File: src/rtl/fifo_wr_arbiter_if.sv
// Write-side bundle between the requesters, the round-robin arbiter and the FIFO.
// The arbiter is the master: it drives the FIFO write strobe, the data, the per-requester ready and the status.
interface fifo_wr_arbiter_if #(
  parameter int DATA_WIDTH = 8,
  parameter int NUM_REQ    = 4
);
  localparam int IW = $clog2(NUM_REQ);

  logic [NUM_REQ-1:0]            req_valid;
  logic [NUM_REQ*DATA_WIDTH-1:0] req_data;
  logic [NUM_REQ-1:0]            req_ready;
  logic                          full;
  logic                          wr_en;
  logic [DATA_WIDTH-1:0]         wr_data;
  logic [IW-1:0]                 grant_id;
  logic                          busy;

  modport master (
    input  req_valid, req_data, full,
    output req_ready, wr_en, wr_data, grant_id, busy
  );

  modport slave (
    output req_valid, req_data, full,
    input  req_ready, wr_en, wr_data, grant_id, busy
  );
endinterface

File: src/rtl/fifo_wr_arbiter.sv
// Round-robin owner of the async FIFO write port.
// Each grant lasts for up to BURST_LEN words; the whole block runs in the write-clock domain.
module fifo_wr_arbiter #(
  parameter int DATA_WIDTH = 8,
  parameter int NUM_REQ    = 4,
  parameter int BURST_LEN  = 4
) (
  input  logic               wr_clk,
  input  logic               wr_rst,
  fifo_wr_arbiter_if.master  bus
);
  localparam int IW = $clog2(NUM_REQ);
  localparam int BW = $clog2(BURST_LEN + 1);

  typedef enum logic {IDLE, GRANT} state_t;

  state_t          r_state;
  logic [IW-1:0]   r_owner;
  logic [IW-1:0]   r_last_owner;
  logic [BW-1:0]   r_beats;

  logic                  w_busy;
  logic                  w_owner_valid;
  logic                  w_grant_ok;
  logic                  w_wr_en;
  logic                  w_release;
  logic                  w_found;
  logic [IW-1:0]         w_ref;
  logic [IW-1:0]         w_pick;
  logic [IW:0]           w_idx;
  logic [NUM_REQ-1:0]    w_ready;
  logic [DATA_WIDTH-1:0] w_data;

  assign w_busy        = (r_state == GRANT);
  assign w_owner_valid = bus.req_valid[r_owner];
  assign w_grant_ok    = w_busy && !bus.full && !wr_rst;
  assign w_wr_en       = w_grant_ok && w_owner_valid;
  assign w_release     = (w_wr_en && (r_beats == BW'(BURST_LEN - 1))) || !w_owner_valid;

  // Search starts one past the reference and wraps, so the reference itself is tried last.
  always_comb begin
    w_ref   = w_busy ? r_owner : r_last_owner;
    w_found = 1'b0;
    w_pick  = '0;
    w_idx   = '0;
    for (int k = 1; k <= NUM_REQ; k++) begin
      w_idx = {1'b0, w_ref} + (IW+1)'(k);
      if (w_idx >= (IW+1)'(NUM_REQ))
        w_idx = w_idx - (IW+1)'(NUM_REQ);
      if (!w_found && bus.req_valid[w_idx[IW-1:0]]) begin
        w_found = 1'b1;
        w_pick  = w_idx[IW-1:0];
      end
    end
  end

  always_comb begin
    w_ready = '0;
    w_data  = '0;
    for (int i = 0; i < NUM_REQ; i++) begin
      if (r_owner == IW'(i)) begin
        w_ready[i] = w_grant_ok;
        w_data     = bus.req_data[i*DATA_WIDTH +: DATA_WIDTH];
      end
    end
  end

  always_ff @(posedge wr_clk) begin
    if (wr_rst) begin
      r_state      <= IDLE;
      r_owner      <= '0;
      r_beats      <= '0;
      r_last_owner <= IW'(NUM_REQ - 1);
    end else begin
      case (r_state)
        IDLE: begin
          if (w_found) begin
            r_state      <= GRANT;
            r_owner      <= w_pick;
            r_last_owner <= w_pick;
            r_beats      <= '0;
          end
        end
        GRANT: begin
          if (w_release) begin
            r_beats <= '0;
            if (w_found) begin
              r_owner      <= w_pick;
              r_last_owner <= w_pick;
            end else begin
              r_state <= IDLE;
            end
          end else if (w_wr_en) begin
            r_beats <= r_beats + BW'(1);
          end
        end
        default: r_state <= IDLE;
      endcase
    end
  end

  assign bus.req_ready = w_ready;
  assign bus.wr_en     = w_wr_en;
  assign bus.wr_data   = w_data;
  assign bus.grant_id  = r_owner;
  assign bus.busy      = w_busy;
endmodule

File: src/flat_wrapper.sv
// flat-port wrapper written by rule: the top's interface ports become plain ports
module fifo_wr_arbiter_flat 
#(
  parameter int DATA_WIDTH = 8,
  parameter int NUM_REQ    = 4,
  parameter int BURST_LEN  = 4
)
  (wr_clk, wr_rst, bus_req_valid, bus_req_data, bus_full, bus_req_ready, bus_wr_en, bus_wr_data, bus_grant_id, bus_busy);
  fifo_wr_arbiter_if #(.DATA_WIDTH(DATA_WIDTH), .NUM_REQ(NUM_REQ)) bus_i ();
  input  logic wr_clk;
  input  logic wr_rst;
  input wire logic [$bits(bus_i.req_valid)-1:0] bus_req_valid;
  input wire logic [$bits(bus_i.req_data)-1:0] bus_req_data;
  input wire logic [$bits(bus_i.full)-1:0] bus_full;
  output wire logic [$bits(bus_i.req_ready)-1:0] bus_req_ready;
  output wire logic [$bits(bus_i.wr_en)-1:0] bus_wr_en;
  output wire logic [$bits(bus_i.wr_data)-1:0] bus_wr_data;
  output wire logic [$bits(bus_i.grant_id)-1:0] bus_grant_id;
  output wire logic [$bits(bus_i.busy)-1:0] bus_busy;
  assign bus_i.req_valid = bus_req_valid;
  assign bus_i.req_data = bus_req_data;
  assign bus_i.full = bus_full;
  assign bus_req_ready = bus_i.req_ready;
  assign bus_wr_en = bus_i.wr_en;
  assign bus_wr_data = bus_i.wr_data;
  assign bus_grant_id = bus_i.grant_id;
  assign bus_busy = bus_i.busy;
  fifo_wr_arbiter #(.DATA_WIDTH(DATA_WIDTH), .NUM_REQ(NUM_REQ), .BURST_LEN(BURST_LEN)) u_core (.wr_clk(wr_clk), .wr_rst(wr_rst), .bus(bus_i));
endmodule
File: config.mk
export PLATFORM = asap7
export DESIGN_NAME = fifo_wr_arbiter_flat
export DESIGN_NICKNAME = d
export VERILOG_FILES = /design/src/rtl/fifo_wr_arbiter_if.sv /design/src/rtl/fifo_wr_arbiter.sv /design/src/flat_wrapper.sv
export SDC_FILE = /design/constraint.sdc
export NUM_CORES = 1
export LEC_CHECK = 0
export BUFFER_PORTS_ARGS = -buffer_cell BUFx2_ASAP7_75t_R
export CAP_MARGIN = 20
export CORE_MARGIN = 1
export CORE_UTILIZATION = 30
export CORNER = BC
export DETAILED_ROUTE_END_ITERATION = 10
export GPL_ROUTABILITY_DRIVEN = 0
export GPL_TIMING_DRIVEN = 0
export PLACE_DENSITY = 0.69
export RECOVER_POWER = 100
export SLEW_MARGIN = 15
export SYNTH_ARGS = -nofsm -noshare
export SYNTH_HDL_FRONTEND = slang
export SYNTH_SLANG_ARGS = --single-unit
File: constraint.sdc
# times in ps, capacitances in fF
create_clock -name wr_clk -period 310 [get_ports wr_clk]
set_input_delay 93 -clock wr_clk [delete_from_list [all_inputs] [get_ports wr_clk]]
set_output_delay 93 -clock wr_clk [all_outputs]
set_load 1 [all_outputs]
After elaboration in Yosys (flattened, before gate mapping):

Cells that the tools add are included.

* flip-flop bits (word level): 8
* logic and storage cells: 90
* output and inout port bits: 16
* bits of input ports: 39

* $add $sub $neg: 9
* equality and inequality tests: 7
* bitwise logic cells: 1
* multiplexer cells: 44
* reductions and logical operators: 16
* magnitude comparators: 9

Operator list (count)
* 8-bit 2-to-1 mux: 4
* 2-bit 2-to-1 mux: 13
* 2-bit by 3-bit less-than comparator with 1-bit output, second input constant: 5
* 1-bit 2-to-1 mux: 15
* 3-bit >= comparator, second input constant: 4
* 1-bit binary-select mux with 2-bit select: 5
* 3-bit 2-to-1 mux: 3
* 2-bit case mux with 2 select lines: 2
* 2-bit by 1-bit subtractor with 2-bit output, second input constant: 4
* 1-bit logical AND: 7
* 2-bit by 2-bit adder with 3-bit output, second input constant: 2
* 1-bit zero test: 6
* 3-bit case mux with 2 select lines: 1
* 2-bit == test, second input constant: 2
* 2-bit by 1-bit adder with 3-bit output, second input constant: 1
* 2-bit by 3-bit adder with 3-bit output, second input constant: 1
* 3-bit by 1-bit adder with 3-bit output, second input constant: 1
* 3-bit by 2-bit == test with 1-bit output, second input constant: 1
* 3-bit != test, second input constant: 1
* 2-bit by 1-bit == test with 1-bit output, second input constant: 1
* 2-bit zero test: 1
* 2-bit by 1-bit != test with 1-bit output, second input constant: 1
* 2-bit != test, second input constant: 1
* 1-bit case mux with 2 select lines: 1
* 3 further kinds: 3

Depth between registers and ports, before layout:

Gate-level depths: netlist (run 1).

* depth after elaboration: 19
* gate-level depth with buffers: 7
* mapped depth without buffers: 5

Worst setup path after synthesis (run 1):

Ideal clock, no wire load.

* path kind: in2out
* start: input wr_rst
* end: output bus_req_ready[3]
* arrival: 164.7 ps
* buffers on the path: 1
* slack: 52.3 ps
* stages on the path: 4
* required time: 217.0 ps
* cells stage by stage: BUFx6f > OR3x1 > OR3x1 > INVx1

* longest elaborated chain between the ends: 3

Ends and longest elaborated chain
* from (decl): line flat_wrapper.sv:11 `input logic wr_rst;`
* 1-bit zero test: line fifo_wr_arbiter.sv:36 `assign w_grant_ok = w_busy && !bus.full && !wr_rst;`
* 1-bit logical AND: line fifo_wr_arbiter.sv:36
* 1-bit 2-to-1 mux: line fifo_wr_arbiter.sv:61 `if (r_owner == IW'(i)) begin`
* to (decl): line flat_wrapper.sv:15 `output wire logic [$bits(bus_i.req_ready)-1:0] bus_req_ready;`

Every way passes these cells.

Worst setup path in the final report (run 1):

* start: register u_core.r_owner[0] (netlist: u_core.bus.grant_id[0])
* end: output bus_wr_data[1]

* longest elaborated chain between the ends: 5
* elaborated cells on any way between the ends: 8
* classes of those cells: eq/ne: 3; mux: 4; reduce/logical: 1

Ends and longest elaborated chain
* from (decl): line fifo_wr_arbiter.sv:18 `logic [IW-1:0] r_owner;`
* from (signal assigned): line fifo_wr_arbiter.sv:79 `r_owner <= w_pick;`
* from (signal assigned): line fifo_wr_arbiter.sv:88 `r_owner <= w_pick;`
* 2-bit zero test: line fifo_wr_arbiter.sv:61
* 8-bit 2-to-1 mux (3 in series): line fifo_wr_arbiter.sv:61
* 8-bit 2-to-1 mux (*): line fifo_wr_arbiter.sv:61
* to (decl): line flat_wrapper.sv:17 `output wire logic [$bits(bus_i.wr_data)-1:0] bus_wr_data;`

Mark *: on every way between the ends. The rest lies on a longest branch, timed or not.

==> metrics.yaml, run 1 <==
finalCritPeriodShare: 0.940
clock_skew_ps: 1.08
cts_buffer_depth: 2
dr.pass1.iters: 3
grt-ovfl-total: 0
nets: 226
route.top_layer_used: "M5"
area_growth_pct: 36.6
slew_violations: 0
antenna_left: 0
dpl.hpwl_um: 289
crit_required_ps: 217
drv_cap: 0
fmax_mhz: 3430
cts_resized: 0
postSynthAreaPerCell_sq_um: 0.108
synth_top_area_share: 0.168
grt_pass1_wl_um: 551
synth_top_cells_by_area: "DFFHQNx1 (17%), AND2x2 (13%), AO21x1 (13%)"
postSynthRegisterBits: 8
hold_class: "register to register"
post-cts-setup-buffers: 0
io_pins: 55
drive_above_1_share: 0.605
ys.warnings.count: 1
dpl_cell_area_sq_um: 19.2
final_area_sq_um: 19.0
worst_slew_pin_slew_ps: 47.2
placed_cells: 230
min_path_cells: 2
syn_nets: 168
wl_per_cell_um: 1.46
slew_headroom: 0.853
dr_wl_m3_um: 140
drtIter0Drc: 19
clock_latency_ps: 27
hold_ws_ps: 46.7
first_global_vias: 1303
worstSetupEndpointType: "primary output"
synth_area_sq_um: 13.9
p_leak_nw: 11.8
setup_tns_ps: 0
initial_utilization: 0.318
yosys.area.top_type: "DFFHQNx1"
fin_crit_ps: 291
reg2regPathDepth: 6
die-area_sq_um: 77.6
die_h_um: 8.81
port_buffers: 53
setup_viol: 0
cp-start-kind: "register"
crit_path_max_fanout: 10
cts_buffers: 3
cts_tree: "done"
m4_length_um: 38
grt_max_degree: 11
track_usage: 0.0555
status: "complete, no violations"
power_density_nw_per_um2: 10300
fin_cells: 233
total_power_mw: 0.195
core_area_sq_um: 43.7
finalHoldViolCount: 0
rows: 24
drc: 0
synthCells: 129
irDropWorstVdd_uv: 1380
cts.sinks: 8
crit_type: "register to primary output"
clk_pin_slew_ps: 11
viasPerCell: 5.58
synth.distinct_cells: 25
rsz0062_at_grt: "no"
die_x_um: 8.81
cts_hold_buf: 0
htreeDepth: 1
wl_um: 341
root_buffer: "BUFx2"
arrival_ps: 198
via_count: 1299
insertedDiodeCount: 0
synth_seq_area_share: 0.168
detail_route.wirelength.m2_um: 129
## layout make-up
class,count,area (sq um)
Buffer,10,0.802
Inverter,10,0.437
Clock buffer,3,0.219
Fill cell,262,24.7
Multi-Input combinational cell,101,9.94
Timing Repair Buffer,53,3.86
Sequential cell,8,2.33
Tap cell,48,1.40
## report_power, final
group	leakage (nW)	internal (mW)	switching [mW]	total, mW
combinational	10.5	0.0708	0.0500	0.121
sequential	1.24	0.0446	0.00346	0.0480
clock	0.130	0.0130	0.0132	0.0262
total	11.8	0.128	0.0667	0.195
## Yosys cell counts
master and n:
AO221x1 3, OAI21x1 1, BUFx3 1, INVx2 2, AO21x1 20, NOR2x1 3
AO211x2 1, OR3x1 9, OR4x1 1, OA211x2 4, AO22x1 2, XNOR2x2 1
BUFx2 5, INVx1 8, AND2x2 20, AOI21x1 6, DFFHQNx1 8, OR2x2 11
NAND2x1 3, NAND3x1 1, AND4x1 1, BUFx6f 4, OA21x2 9, NOR3x2 1
AND3x1 4
## cell families after synthesis
group	share of synthesized area
buf+inv	0.108
xor+xnor	0.0115
compound gates	0.351
simple gates	0.362
flops	0.168
## cell usage in the layout (no fill, tap or decap)
cell,n
AND2x2,20
AND3x1,4
AND4x1,1
AO211x2,1
AO21x1,20
AO221x1,3
AO22x1,2
AOI21x1,6
BUFx2,65
BUFx6f,1
DFFHQNx1,8
INVx1,10
NAND2x1,3
NAND3x1,1
NOR2x1,3
NOR3x1,1
OA211x2,4
OA21x2,9
OAI21x1,1
OR2x2,11
OR3x1,9
OR4x1,1
XNOR2x2,1
## flip-flops by register name (all words and copies together) (netlist names)
signal,cells
u_core.r_beats,3
u_core.bus.grant_id,2
u_core.r_last_owner,2
u_core.bus.busy,1
## critical path, cell delays in order (launching register included)
cell and delay, ps:
DFFHQNx1 34, BUFx2 21, BUFx2 25, BUFx2 25, AND2x2 19, AO21x1 16
OA21x2 16, BUFx2 13
## path summary, 6_finish.rpt
kind,slack (ps),startpoint,end
worst max-delay path,19,u_core.bus.grant_id[0],bus_wr_data[1]
worst max register to register,123,u_core.bus.grant_id[1],u_core.bus.grant_id[0]
worst min register to register,47,u_core.r_beats[2],u_core.r_beats[2]
worst min-delay path,47,u_core.r_beats[2],u_core.r_beats[2]
## metal layers
layer,vias up,global-route usage
M6,0,0
M3,74,0.0975
M4,30,0.0234
M5,0,0.0367
M1,557,-
M2,638,0.117
M7,-,0
## through the flow
stage | worst slack [ps] | util
2_1_floorplan | 52.3 | -
3_3_place_gp | 33.0 | 0.438
3_5_place_dp | 32.8 | 0.438
4_1_cts | 20.5 | 0.443
5_1_grt | 11.8 | 0.434
6_report | 18.6 | 0.434
Power figures use the tool's default switching activity.
==> inputs of run 2 (changes only) <==
--- a/config.mk
+++ b/config.mk
@@ -5,6 +5,7 @@
 export SDC_FILE = /design/constraint.sdc
 export NUM_CORES = 1
 export LEC_CHECK = 0
+export ABC_AREA = 1
 export BUFFER_PORTS_ARGS = -buffer_cell BUFx2_ASAP7_75t_R
 export CAP_MARGIN = 20
 export CORE_MARGIN = 1
@@ -13,7 +14,7 @@
 export DETAILED_ROUTE_END_ITERATION = 10
 export GPL_ROUTABILITY_DRIVEN = 0
 export GPL_TIMING_DRIVEN = 0
-export PLACE_DENSITY = 0.69
+export PLACE_DENSITY = 0.66
 export RECOVER_POWER = 100
 export SLEW_MARGIN = 15
 export SYNTH_ARGS = -nofsm -noshare
==> metrics.yaml, run 2 <==
status: "complete, no violations"
irDropWorstVdd_uv: 4020
post-route-util: 0.402
drtIter0Drc: 22
final_cell_mix: "BUFx2 (60), NAND2x1 (25), NOR2x1 (22), OAI21x1 (18), INVx1 (16)"
synth_area_sq_um: 18.6
pwr-share-comb: 0.833
clock_skew_ps: 1.52
postSynthRegisterBits: 8
via_count: 1615
reg2regPathDepth: 12
dpl.hpwl_um: 367
grt-ovfl-total: 0
power.switching_mw: 0.317
die_x_um: 9.87
cts_buffers: 3
worstReg2RegStart: "u_core.bus.busy"
layout_commonest_cell: "BUFx2"
io_pins: 55
grt_pass1_wl_um: 694
async_flop_share: 0
antenna_left: 0
grt_max_degree: 11
cts_tree: "done"
nets: 260
drv_cap: 0
yosys.area.top_type: "DFFHQNx1"
cts_hold_buf: 0
cts_resized: 0
port_buffers: 53
synth_most_common_cell: "NAND2x1"
post-cts-setup-buffers: 0
rows: 28
crit_path_max_fanout: 7
wl_per_cell_um: 1.54
root_buffer: "BUFx2"
reg2reg_slack_ps: 30
finalHoldViolCount: 0
die_h_um: 9.87
detail_route.wirelength.m2_um: 183
largest_reg_flops: 3
worst_slew_pin_slew_ps: 54.3
clk_pin_slew_ps: 11
postSynthAreaPerCell_sq_um: 0.114
synth.distinct_cells: 31
drc: 0
setup_viol: 0
min_path_cells: 3
wl_um: 423
clock_latency_ps: 28
cts_buffer_depth: 2
m4_length_um: 54
htreeDepth: 1
slew_violations: 0
insertedDiodeCount: 0
power_density_nw_per_um2: 24500
syn_nets: 202
rsz0062_at_grt: "no"
synthCells: 163
m2_usage: 0.136
grt_use_m3: 0.0959
hp-start: "u_core.r_last_owner[1]"
track_usage: 0.0540
synth_top_area_share: 0.125
initial_utilization: 0.314
fin_crit_ps: 292
cp-start-kind: "input port"
slew_headroom: 0.830
nFillCells: 340
crit_type: "input port to primary output"
dr_wl_m3_um: 176
area_growth_pct: 27.9
first_global_vias: 1469
core_area_sq_um: 59.2
grt-busiest-layer: "M2"
power.internal_mw: 0.266
largest_register: "u_core.r_beats"
drive_above_1_share: 0.416
hold_class: "register to register"
arrival_ps: 199
ys.warnings.count: 1
synth-main-ff-cell: "DFFHQNx1"
dr.pass1.iters: 2
p_sw_frac: 0.544
p_seq_frac: 0.122
cts.sinks: 8
synth_seq_area_share: 0.125
die-area_sq_um: 97.5
synth_top_cells_by_area: "DFFHQNx1 (13%), OAI21x1 (11%), NAND2x1 (11%)"
setup_tns_ps: 0
viasPerCell: 5.87
grt_use_m4: 0.0149
crit_required_ps: 217
p_leak_nw: 13.6
worstSetupEndpointType: "primary output"
crit_start: "wr_rst"
finalCritPeriodShare: 0.943
fmax_mhz: 3420
pwr-share-clk: 0.046
netlist_top_cells_count: "NAND2x1 (23), NOR2x1 (22), OAI21x1 (18), INVx1 (15), AOI21x1 (12)"
run 2: changes by cell type in the layout (fill, tap and decap cells not counted), moves of 7 or more:
| cell | delta |
|---|---|
| AND2x2 | -14 |
| AO21x1 | -12 |
| AO22x1 | +8 |
| NAND2x1 | +22 |
| NOR2x1 | +19 |
| OA22x2 | +7 |
| OAI21x1 | +17 |
| OR2x2 | -11 |
| OR3x1 | -9 |
run 2: stage by stage:
step	area, sq um	hold slack, ps	std cells	total power [mW]	setup WS (ps)
floorplan	18.6	45.3	163	0.509	38.0
global placement	24.1	46.5	272	0.578	18.4
detailed placement	24.1	47.2	272	0.580	17.9
CTS	24.3	47.4	275	0.607	17.9
global route	23.8	49.6	275	0.608	12.1
finish	23.8	47.1	275	0.583	17.7
run 2: per-layer routing:
layer / up-vias / part of all wire
M1: 664 / -
M2: 846 / 0.43
M3: 96 / 0.42
M4: 9 / 0.13
M5: 0 / 0.021
M6: 0 / 0
M7: - / 0
run 2: final cells by class:
cell class              count  area [sq um]  area share
well taps                  56          1.63      0.0686
plain buffers               5         0.408      0.0172
clock buffers               3         0.219     0.00919
flip-flops and latches      8          2.33      0.0980
repair buffers             53          3.86       0.162
inverters                  20          1.12      0.0472
multi-input cells         130          14.2       0.597
run 2: path summary, 6_finish.rpt:
kind	end
max	bus_wr_en
min	u_core.r_last_owner[1]
max reg2reg	u_core.bus.grant_id[0]
min reg2reg	u_core.r_last_owner[1]
run 2: logic make-up after synthesis:
logic type	after synthesis	synth area share
flops	8	0.125
xor+xnor	3	0.0259
buf+inv	25	0.0972
simple gates	68	0.376
compound gates	59	0.375
run 2: worst max-delay path, stage by stage:
cell and delay, ps:
BUFx4f 15, INVx1 17, AND3x1 35, INVx1 14
NOR2x1 9, BUFx2 14
run 2: power groups by stage:
stage,Sequential [mW],Clock [mW],Combinational [mW]
2_1_floorplan,0.0727,0,0.437
3_3_place_gp,0.0732,0,0.505
3_5_place_dp,0.0736,0,0.507
4_1_cts,0.0723,0.0265,0.508
5_1_grt,0.0715,0.0277,0.509
6_report,0.0709,0.0267,0.486
==> inputs of run 3 (changes only) <==
--- a/config.mk
+++ b/config.mk
@@ -16,6 +16,7 @@
 export GPL_TIMING_DRIVEN = 0
 export PLACE_DENSITY = 0.66
 export RECOVER_POWER = 100
+export REMOVE_ABC_BUFFERS = 1
 export SLEW_MARGIN = 15
 export SYNTH_ARGS = -nofsm -noshare
 export SYNTH_HDL_FRONTEND = slang
==> constraint.sdc (replaced) <==
# times in ps, capacitances in fF
create_clock -name wr_clk -period 340 [get_ports wr_clk]
set_input_delay 102 -clock wr_clk [delete_from_list [all_inputs] [get_ports wr_clk]]
set_output_delay 102 -clock wr_clk [all_outputs]
set_load 1 [all_outputs]
==> metrics.yaml, run 3 (same netlist as run 2, synthesis figures left out) <==
cts_tree: "done"
power.internal_mw: 0.239
area_growth_pct: 25.6
rsz0062_at_grt: "no"
drtIter0Drc: 24
total_power_mw: 0.523
grt_pass1_wl_um: 685
drive_above_1_share: 0.400
dpl.hpwl_um: 364
cp-start-kind: "input port"
reg2reg_slack_ps: 47
pwr-share-clk: 0.045
insertedDiodeCount: 0
drc: 0
wl_per_cell_um: 1.55
finalHoldViolCount: 0
clk_pin_slew_ps: 11
nets: 256
cts_buffers: 3
slew_headroom: 0.657
fmax_mhz: 3090
die_x_um: 9.87
die-area_sq_um: 97.5
slew_violations: 0
p_sw_frac: 0.542
arrival_ps: 222
grt-busiest-layer: "M2"
cts_hold_buf: 0
core_area_sq_um: 59.2
setup_tns_ps: 0
worstSetupEndpointType: "primary output"
worst_slew_pin_slew_ps: 110
grt_use_m4: 0.0178
m2_usage: 0.138
final_area_sq_um: 23.4
setup_viol: 0
cts_buffer_depth: 2
dpl_cell_area_sq_um: 23.5
via_count: 1578
power_density_nw_per_um2: 22400
io_pins: 55
pwr-share-comb: 0.804
p_seq_frac: 0.151
clock_skew_ps: 1.24
antenna_left: 0
rows: 28
placed_cells: 268
finalCritPeriodShare: 0.953
layout_setup_ws_ps: 16.0
drv_cap: 0
die_h_um: 9.87
layout_commonest_cell: "BUFx2"
dp_slack_ps: 16.0
hold_class: "register to register"
grt-ovfl-total: 0
cts_resized: 0
viasPerCell: 5.82
htreeDepth: 1
fin_crit_ps: 324
fin_cells: 271
track_usage: 0.0537
clock_latency_ps: 28
min_path_cells: 3
reg2regPathDepth: 11
largest_reg_flops: 3
final_cell_mix: "BUFx2 (57), NAND2x1 (24), NOR2x1 (22), OAI21x1 (18), INVx1 (17)"
first_global_vias: 1465
crit_type: "input port to primary output"
cts.sinks: 8
crit_path_max_fanout: 7
status: "complete, no violations"
grt_use_m3: 0.0940
power.switching_mw: 0.284
grt_max_degree: 12
initial_utilization: 0.314
wl_um: 421
crit_required_ps: 238
p_leak_nw: 13.2
root_buffer: "BUFx2"
post-route-util: 0.395
post-cts-setup-buffers: 0
dr.pass1.iters: 4
hold_ws_ps: 47.9
nFillCells: 333
port_buffers: 54
irDropWorstVdd_uv: 3450
largest_register: "u_core.r_beats"
## run 3: final timing paths
check / start / end
max reg2reg: u_core.bus.busy / u_core.bus.grant_id[1]
min: u_core.r_last_owner[1] / u_core.r_last_owner[1]
min reg2reg: u_core.r_last_owner[1] / u_core.r_last_owner[1]
max: wr_rst / bus_wr_en
## run 3: cell type report
cell class,count,area (sq um),area share
Multi-Input combinational cell,130,14.1,0.605
Tap cell,56,1.63,0.0699
Inverter,20,1.11,0.0474
Sequential cell,8,2.33,0.0998
Timing Repair Buffer,54,3.94,0.168
Clock buffer,3,0.219,0.00936
## run 3: metal layers
metal / vias to the layer above / part of all wire / routed length, um
M2: 813 / 0.43 / 183
M6: 0 / 0 / 0
M4: 14 / 0.12 / 49
M1: 657 / - / -
M7: - / 0 / 0
M3: 94 / 0.42 / 178
M5: 0 / 0.021 / 9
## run 3: power groups by stage
stage	sequential, mW	clock [mW]	combinational [mW]
global placement	0.0809	0	0.437
CTS	0.0800	0.0240	0.439
detailed placement	0.0812	0	0.438
finish	0.0789	0.0236	0.421
floorplan	0.0793	0	0.374
global route	0.0799	0.0255	0.441
## run 3: critical path, stage by stage
cell,delay [ps]
BUFx2,21
INVx1,20
AND3x1,36
INVx1,15
NOR2x1,10
BUFx2,14
